$ cat config.mk
export PLATFORM = asap7
export DESIGN_NAME = uart_baud_nco
export DESIGN_NICKNAME = d
export VERILOG_FILES = /design/src/rtl/uart_baud_nco_pkg.sv /design/src/rtl/uart_baud_phase_acc.sv /design/src/rtl/uart_baud_nco.sv
export SDC_FILE = /design/constraint.sdc
export NUM_CORES = 1
export LEC_CHECK = 0
export BUFFER_PORTS_ARGS = -buffer_cell BUFx3_ASAP7_75t_R
export CAP_MARGIN = 20
export CELL_PAD_IN_SITES_DETAIL_PLACEMENT = 1
export CELL_PAD_IN_SITES_GLOBAL_PLACEMENT = 1
export CORE_UTILIZATION = 50
export CORNER = BC
export CTS_BUF_LIST = BUFx4_ASAP7_75t_R BUFx8_ASAP7_75t_R
export DETAILED_ROUTE_END_ITERATION = 10
export HOLD_SLACK_MARGIN = 3.0
export PLACE_DENSITY = 0.87
export RECOVER_POWER = 100
export SLEW_MARGIN = 30
export SYNTH_ARGS = -nofsm -noshare
export SYNTH_HDL_FRONTEND = slang
export SYNTH_SLANG_ARGS = --single-unit
$ cat constraint.sdc
# times in ps, capacitances in fF
create_clock -name clk -period 325 [get_ports clk]
set_input_delay 16.25 -clock clk [delete_from_list [all_inputs] [get_ports clk]]
set_output_delay 16.25 -clock clk [all_outputs]
set_load 5 [all_outputs]
$ cat src/rtl/uart_baud_nco_pkg.sv
// rtl/uart_baud_nco_pkg.sv - default geometry, standard-baud increments and phase-action type for the baud NCO
package uart_baud_nco_pkg;

   localparam int UART_ACC_W_DEF = 16;
   localparam int UART_OVS_DEF   = 16;

   // Increments for 100 MHz, ACC_W=16, OVS=16: round(baud*OVS*2^ACC_W/f_clk)
   localparam int UART_INC_9600   = 101;
   localparam int UART_INC_19200  = 201;
   localparam int UART_INC_38400  = 403;
   localparam int UART_INC_57600  = 604;
   localparam int UART_INC_115200 = 1208;
   localparam int UART_INC_230400 = 2416;
   localparam int UART_INC_460800 = 4832;
   localparam int UART_INC_921600 = 9664;

   typedef enum logic [1:0] {
      NCO_CLEAR,
      NCO_LOAD,
      NCO_SYNC,
      NCO_COUNT
   } nco_act_e;

   function automatic logic [31:0] uart_inc(input longint unsigned f_clk,
                                            input longint unsigned baud,
                                            input int unsigned     ovs,
                                            input int unsigned     acc_w);
      longint unsigned num;
      num = baud * longint'(ovs) * (64'd1 << acc_w);
      return 32'((num + f_clk / 2) / f_clk);
   endfunction

endpackage

$ cat src/rtl/uart_baud_phase_acc.sv
// rtl/uart_baud_phase_acc.sv - ACC_W-bit phase accumulator with synchronous clear and carry out
module uart_baud_phase_acc #(
   parameter int ACC_W = 16
) (
   input  logic             clk,
   input  logic             rst_n,
   input  logic             clr,
   input  logic [ACC_W-1:0] inc,
   output logic             carry
);

   logic [ACC_W-1:0] acc_q;
   logic [ACC_W-1:0] acc_d;
   logic [ACC_W:0]   sum;

   always_comb begin
      sum   = {1'b0, acc_q} + {1'b0, inc};
      acc_d = clr ? '0 : sum[ACC_W-1:0];
   end

   // Carry is only meaningful on a counting cycle; a clearing cycle restarts the phase.
   assign carry = sum[ACC_W] & ~clr;

   always_ff @(posedge clk or negedge rst_n) begin
      if (!rst_n) begin
         acc_q <= '0;
      end else begin
         acc_q <= acc_d;
      end
   end

endmodule

$ cat src/rtl/uart_baud_nco.sv
// rtl/uart_baud_nco.sv - fractional baud generator: oversample tick, baud tick and bit-rate clk_slw
// Optional mid-bit phase re-sync input exists only when UART_BAUD_SYNC_EN is defined.
module uart_baud_nco
   import uart_baud_nco_pkg::*;
#(
   parameter int ACC_W   = UART_ACC_W_DEF,
   parameter int OVS     = UART_OVS_DEF,
   parameter int INC_RST = UART_INC_9600
) (
   input  logic                    clk,
   input  logic                    rst,
   input  logic                    en,
   input  logic [ACC_W-1:0]        inc_in,
   input  logic                    inc_ld,
`ifdef UART_BAUD_SYNC_EN
   input  logic                    sync,
`endif
   output logic                    ovs_tick,
   output logic                    baud_tick,
   output logic                    clk_slw,
   output logic [$clog2(OVS)-1:0]  ovs_cnt
);

   localparam int CNT_W = $clog2(OVS);
   localparam logic [CNT_W-1:0] CNT_LAST     = CNT_W'(OVS - 1);
   localparam logic [CNT_W-1:0] CNT_HALF     = CNT_W'(OVS / 2);
   localparam logic [CNT_W-1:0] CNT_PRE_HALF = CNT_W'(OVS / 2 - 1);

   logic [ACC_W-1:0] inc_q, inc_d;
   logic [CNT_W-1:0] ovs_cnt_q, ovs_cnt_d;
   logic             ovs_tick_q, ovs_tick_d;
   logic             baud_tick_q, baud_tick_d;
   logic             clk_slw_q, clk_slw_d;
   logic             acc_carry;
   nco_act_e         act;

   always_comb begin
      act = NCO_COUNT;
      if (!en) begin
         act = NCO_CLEAR;
      end else if (inc_ld) begin
         act = NCO_LOAD;
      end
`ifdef UART_BAUD_SYNC_EN
      else if (sync) begin
         act = NCO_SYNC;
      end
`endif
   end

   uart_baud_phase_acc #(
      .ACC_W (ACC_W)
   ) u_phase_acc (
      .clk   (clk),
      .rst_n (rst),
      .clr   (act != NCO_COUNT),
      .inc   (inc_q),
      .carry (acc_carry)
   );

   always_comb begin
      // The increment register loads even while disabled so software can program before enabling.
      inc_d       = inc_ld ? inc_in : inc_q;
      ovs_cnt_d   = ovs_cnt_q;
      clk_slw_d   = clk_slw_q;
      ovs_tick_d  = 1'b0;
      baud_tick_d = 1'b0;
      unique case (act)
         NCO_CLEAR, NCO_LOAD: begin
            ovs_cnt_d = '0;
            clk_slw_d = 1'b0;
         end
         NCO_SYNC: begin
            ovs_cnt_d = CNT_HALF;
            clk_slw_d = 1'b0;
         end
         default: begin
            if (acc_carry) begin
               ovs_tick_d = 1'b1;
               ovs_cnt_d  = ovs_cnt_q + CNT_W'(1);
               if (ovs_cnt_q == CNT_LAST) begin
                  baud_tick_d = 1'b1;
                  clk_slw_d   = 1'b1;
               end else if (ovs_cnt_q == CNT_PRE_HALF) begin
                  clk_slw_d = 1'b0;
               end
            end
         end
      endcase
   end

   always_ff @(posedge clk or negedge rst) begin
      if (!rst) begin
         inc_q       <= ACC_W'(INC_RST);
         ovs_cnt_q   <= '0;
         ovs_tick_q  <= 1'b0;
         baud_tick_q <= 1'b0;
         clk_slw_q   <= 1'b0;
      end else begin
         inc_q       <= inc_d;
         ovs_cnt_q   <= ovs_cnt_d;
         ovs_tick_q  <= ovs_tick_d;
         baud_tick_q <= baud_tick_d;
         clk_slw_q   <= clk_slw_d;
      end
   end

   assign ovs_tick  = ovs_tick_q;
   assign baud_tick = baud_tick_q;
   assign clk_slw   = clk_slw_q;
   assign ovs_cnt   = ovs_cnt_q;

endmodule
## Word-level counts from Yosys, hierarchy flattened

Cells that the tools add are included.

- Bits in registers: 39
- Input bits: 20
- Output and inout bits: 7
- Logic and storage cells: 36

- Add/subtract/negate cells: 2
- Equal/unequal tests: 5
- Multiplexer cells: 14
- Bitwise gates (word level): 2
- Reductions and logical operators: 7

Operators with widths:

| operator | count |
|---|---|
| 16-bit by 16-bit adder with 17-bit output | 1 |
| 16-bit two-way mux | 1 |
| 1-bit two-way mux | 9 |
| 4-bit case mux with 2 select lines | 1 |
| 3-bit nonzero test | 2 |
| 4-bit by 1-bit adder with 4-bit output, second input constant | 1 |
| 4-bit by 3-bit equality test with 1-bit output, second input constant | 1 |
| 4-bit equality test, second input constant | 1 |
| 2-bit two-way mux | 2 |
| 4-bit two-way mux | 1 |
| 3-bit OR reduction | 1 |
| 2-bit by 1-bit equality test with 1-bit output, second input constant | 1 |
| 2-bit equality test, second input constant | 1 |
| 2-bit logical NOT | 1 |
| 2-bit inequality test, second input constant | 1 |
| 2-bit AND reduction | 1 |
| 2-bit nonzero test | 1 |
| 2-bit OR reduction | 1 |
| 1-bit bitwise AND | 1 |
| 1-bit inverter | 1 |

## Logic depth before layout (Yosys ltp)

- Depth after elaboration: 7
- Mapped depth: 9

## Hierarchy

A second synthesis with hierarchy kept.

- Cell total of the unflattened synthesis: 273
- Area total of the unflattened synthesis: 37.398 µm²

By module, submodules not included:

| module | instances | cells an instance | area an instance (µm²) |
|---|---|---|---|
| uart_baud_phase_acc | 1 | 169 | 22.162 |
| uart_baud_nco | 1 | 104 | 15.236 |

## Least setup slack after synthesis

OpenSTA, ideal clock, no wires.

- Kind: reg-to-reg
- Start: register inc_q[0]
- End: register ovs_cnt_q[1], in the netlist ovs_cnt[1]
- Library setup time: 14.8 ps
- Data arrival time: 232.0 ps
- Required time: 310.2 ps
- Path slack: 78.2 ps
- Stages on the path, launching flop included: 10
- Buffers on the path: 0
- Period minus slack after synthesis: 246.8 ps
- Cell sequence: DFFASRHQNx1 > NOR2x1 > FAx1 > MAJx2 > OAI21x1 > AOI211x1 > OA22x2 > NAND2x2 > AO21x1 > AND3x2

- Word-level cells in the longest chain between the ends: 3

Ends and longest elaborated chain:

| element | RTL line | RTL |
|---|---|---|
| start: declaration | uart_baud_nco.sv:29 | `logic [ACC_W-1:0] inc_q, inc_d;` |
| start signal: assignment | uart_baud_nco.sv:94 | `inc_q <= ACC_W'(INC_RST);` |
| start signal: assignment | uart_baud_nco.sv:100 | `inc_q <= inc_d;` |
| 16-bit by 16-bit adder with 17-bit output | uart_baud_phase_acc.sv:17 | `sum = {1'b0, acc_q} + {1'b0, inc};` |
| 1-bit bitwise AND | uart_baud_phase_acc.sv:22 | `assign carry = sum[ACC_W] & ~clr;` |
| 3-bit nonzero test (no line) | -- |  |
| end signal: assignment | uart_baud_nco.sv:101 | `ovs_cnt_q <= ovs_cnt_d;` |
| end: declaration | uart_baud_nco.sv:30 | `logic [CNT_W-1:0] ovs_cnt_q, ovs_cnt_d;` |

No other way between the ends.
A chain may end at the register's enable or synchronous reset.

## Final worst setup path

Same ends and word-level chain as after synthesis.

==> results.py <==
metrics = {
    "outcome": {
        "outcome": "completed",
    },
    "cells_and_area": {
        "fin_area_um2": 43.51,
        "diodes": 0,
        "fillers": 514,
        "synthToLayoutAreaGrowth_pct": 24.44,
        "drive_above_1_share": 0.4985,
        "finalNetCount": 349,
    },
    "detailed_routing": {
        "dr_total_vias": 2287,
        "vias_per_cell": 5.879,
        "wl_per_cell_um": 1.658,
        "postRouteAntennaNets": 0,
        "first_pass_iters": 3,
        "drt_iter0_drc": 32,
        "drc": 0,
        "wirelength_um": 645,
    },
    "floorplanning": {
        "die_x_um": 10.36,
        "die-area_um2": 107.4,
        "rows": 30,
        "die_y_um": 10.36,
        "start_util": 0.5190,
        "core_um2": 67.36,
        "io_pins": 27,
    },
    "logic_synthesis": {
        "avgSynthCellArea_um2": 0.1554,
        "synth_cells": 225,
        "synth_seq_area_share": 0.4229,
        "yosys_most_used_dff": "DFFASRHQNx1",
        "async_reset_ff_frac": 1.000,
        "syn-cell-area_um2": 34.96,
        "ys_types": 34,
        "synth-seq-cells": 39,
        "ys_warn_count": 1,
    },
    "timing": {
        "relSlewSlack": 0.6417,
        "hold_viol": 0,
        "rsz0062_at_grt": "no",
        "setup_viol": 0,
        "slew_viol_final": 0,
        "min_period_over_period": 0.8398,
        "worst_pin_slew_ps": 114.7,
        "max_freq_mhz": 3664,
        "setup_tns_ps": 0,
        "min_period_ps": 272.9,
        "clock_skew_ps": 2.808,
    },
    "power": {
        "power_density_mw_per_mm2": 9957,
        "ir_drop_uv": 2073,
        "p_leak_nw": 23.76,
    },
    "placed_design": {
        "port-buffer-count": 26,
        "dpl.hpwl_um": 446,
        "placed_cell_area_um2": 40.17,
        "place_congestion": 0.5384,
    },
    "setup_path": {
        "cp.arrival_ps": 301,
        "slowest_stage": "DFFASRHQNx1",
        "crit_path_end_kind": "flip-flop",
        "start_kind": "flip-flop",
        "cp_num_buf_inv": 0,
        "cp_data_required_time_ps": 353,
        "path_cells": "NOR2x1 -> FAx1 -> MAJx2 -> OAI21x1 -> AOI211x1 -> OA22x2 -> NAND2x1 -> AO21x1 -> AND3x2",
        "crit_type": "flip-flop to flip-flop",
        "cp_max_fo": 7,
        "path_delay_family": "compound AO/OA/AOI/OAI gates",
        "cpPeakStageDelay_ps": 55,
    },
    "clock_network": {
        "cts_num_sinks": 39,
        "clk_pin_slew_ps": 18,
        "cts.htree.levels": 2,
        "cts_made_buffers": 5,
        "cts_tree": "done",
        "cts.path.max_buffers": 2,
        "clock_latency_ps": 42,
        "cts_resized": 0,
        "cts_root_buf": "BUFx4",
    },
    "grt": {
        "grt-ovfl-total": 0,
        "grt_max_degree": 36,
        "track_usage": 0.07735,
        "grt_pass1_wl_mm": 1.073,
        "grt_pass1_vias": 2361,
    },
    "worst_hold_path": {
        "hp-class": "input pin to flip-flop",
    },
    "flow_run": {
        "drv_cap": 0,
    },
}
metrics by stage:
step | hold slack (ps) | power, mW | worst slack (ps) | utilization | instances
global route | 6.392 | 0.4464 | 42.31 | 0.6459 | 389
CTS | 6.673 | 0.4356 | 61.31 | 0.6489 | 389
finish | 7.378 | 0.4332 | 52.06 | 0.6459 | 389
floorplan | -9.542 | 0.2957 | 78.22 | - | 263
detailed placement | 29.02 | 0.3155 | 64.77 | 0.5963 | 343
global placement | 29.19 | 0.3137 | 69.72 | 0.5963 | 343
state kept, by name, indices dropped and copies added (netlist names):
name / cells
inc_q: 16
ovs_tick: 1
clk_slw: 1
ovs_cnt: 4
u_phase_acc.acc_q: 16
baud_tick: 1
final timing paths:
path / startpoint / endpoint / slack [ps] / depth (start not counted)
setup / recovery: inc_q[0]$_DFFE_PN1P_ / ovs_cnt[1]$_DFFE_PN0P_ / 52 / 9
max in group asynchronous: rst / ovs_cnt[1]$_DFFE_PN0P_ / 259 / 5
hold / removal: en / u_phase_acc.acc_q[0]$_DFF_PN0_ / 7 / 4
hold reg to reg: clk_slw$_DFFE_PN0P_ / clk_slw$_DFFE_PN0P_ / 50 / 2
setup reg to reg: inc_q[0]$_DFFE_PN1P_ / ovs_cnt[1]$_DFFE_PN0P_ / 52 / 9
min in group asynchronous: rst / inc_q[2]$_DFFE_PN1P_ / 17 / 5
power breakdown:
group | switching [mW] | internal, mW
logic | 0.0668 | 0.0925
clock network | 0.0584 | 0.0524
registers | 0.0212 | 0.142
placed cells by master, fill, tap and decap left out, drive strengths merged, types with 2 or more instances in the layout:
| master | instances |
|---|---|
| AND2 | 21 |
| AND3 | 5 |
| AND4 | 2 |
| AO21 | 18 |
| BUF | 71 |
| DFFASRHQN | 39 |
| INV | 12 |
| MAJ | 12 |
| NAND2 | 15 |
| NOR2 | 19 |
| OA21 | 11 |
| OA211 | 2 |
| OA22 | 4 |
| OA31 | 3 |
| OAI21 | 2 |
| OR2 | 10 |
| OR3 | 4 |
| TIEHI | 39 |
| XNOR2 | 18 |
| XOR2 | 15 |
timing repair:
action | CTS | global route
endpoints found under the setup margin | 0 | 0
hold buffers | 38 | 0
setup buffers | 0 | 0
hold endpoints to repair | 57 | 0
per-layer routing:
metal | part of all wire | vias to the layer above | global-route usage | wire (µm)
M5 | 0.033 | 0 | 0.02360 | 21
M4 | 0.050 | 21 | 0.02306 | 32
M2 | 0.39 | 1309 | 0.1579 | 249
M1 | - | 896 | - | -
M7 | 0 | - | 0 | 0
M3 | 0.53 | 61 | 0.1701 | 340
M6 | 0 | 0 | 0 | 0
cell type report:
cell class	instances	area, µm²	area share
flip-flops and latches	39	14.78	0.3398
clock inverters	1	0.05832	0.001340
multi-input cells	168	19.10	0.4390
repair buffers	64	4.913	0.1129
inverters	11	0.4811	0.01106
clock buffers	7	0.7144	0.01642
well taps	60	1.750	0.04021
tie cells	39	1.706	0.03921
cell usage after synthesis, types with 3 or more instances:
master        n  area share
NAND2x1      14       0.035
OA21x2       11       0.032
XNOR2x1       3       0.015
INVx1        11       0.014
BUFx2         5       0.010
OA31x2        3       0.019
DFFASRHQNx1  39        0.42
AND2x2       21       0.053
AO21x1       17       0.043
NOR2x1       19       0.048
XNOR2x2      15       0.069
OR2x2         9       0.023
XOR2x2       12       0.055
MAJx2        12       0.045
AND3x1        3      0.0075
OA22x2        4       0.017
XOR2x1        3       0.015
OR3x1         4       0.010
kinds of logic (layout without fill, tap and decap cells):
group                      Yosys count  count (layout)  share of synthesized area
AOI/OAI and AO/OA                   44              44                     0.1430
adders and majority gates           13              13                    0.05088
DFF                                 39              39                     0.4229
and+or+nand+nor                     78              78                     0.2006
other                                1              39                   0.001251
xor gates and xnor gates            33              33                     0.1539
buffers and inverters               17              83                    0.02752
worst reg2reg max path: stages (launching register included):
cell	delay (ps)
DFFASRHQNx1	55
NOR2x1	16
FAx1	24
MAJx2	29
OAI21x1	16
AOI211x1	25
OA22x2	30
NAND2x1	26
AO21x1	19
AND3x2	20
Power figures use the tool's default switching activity.
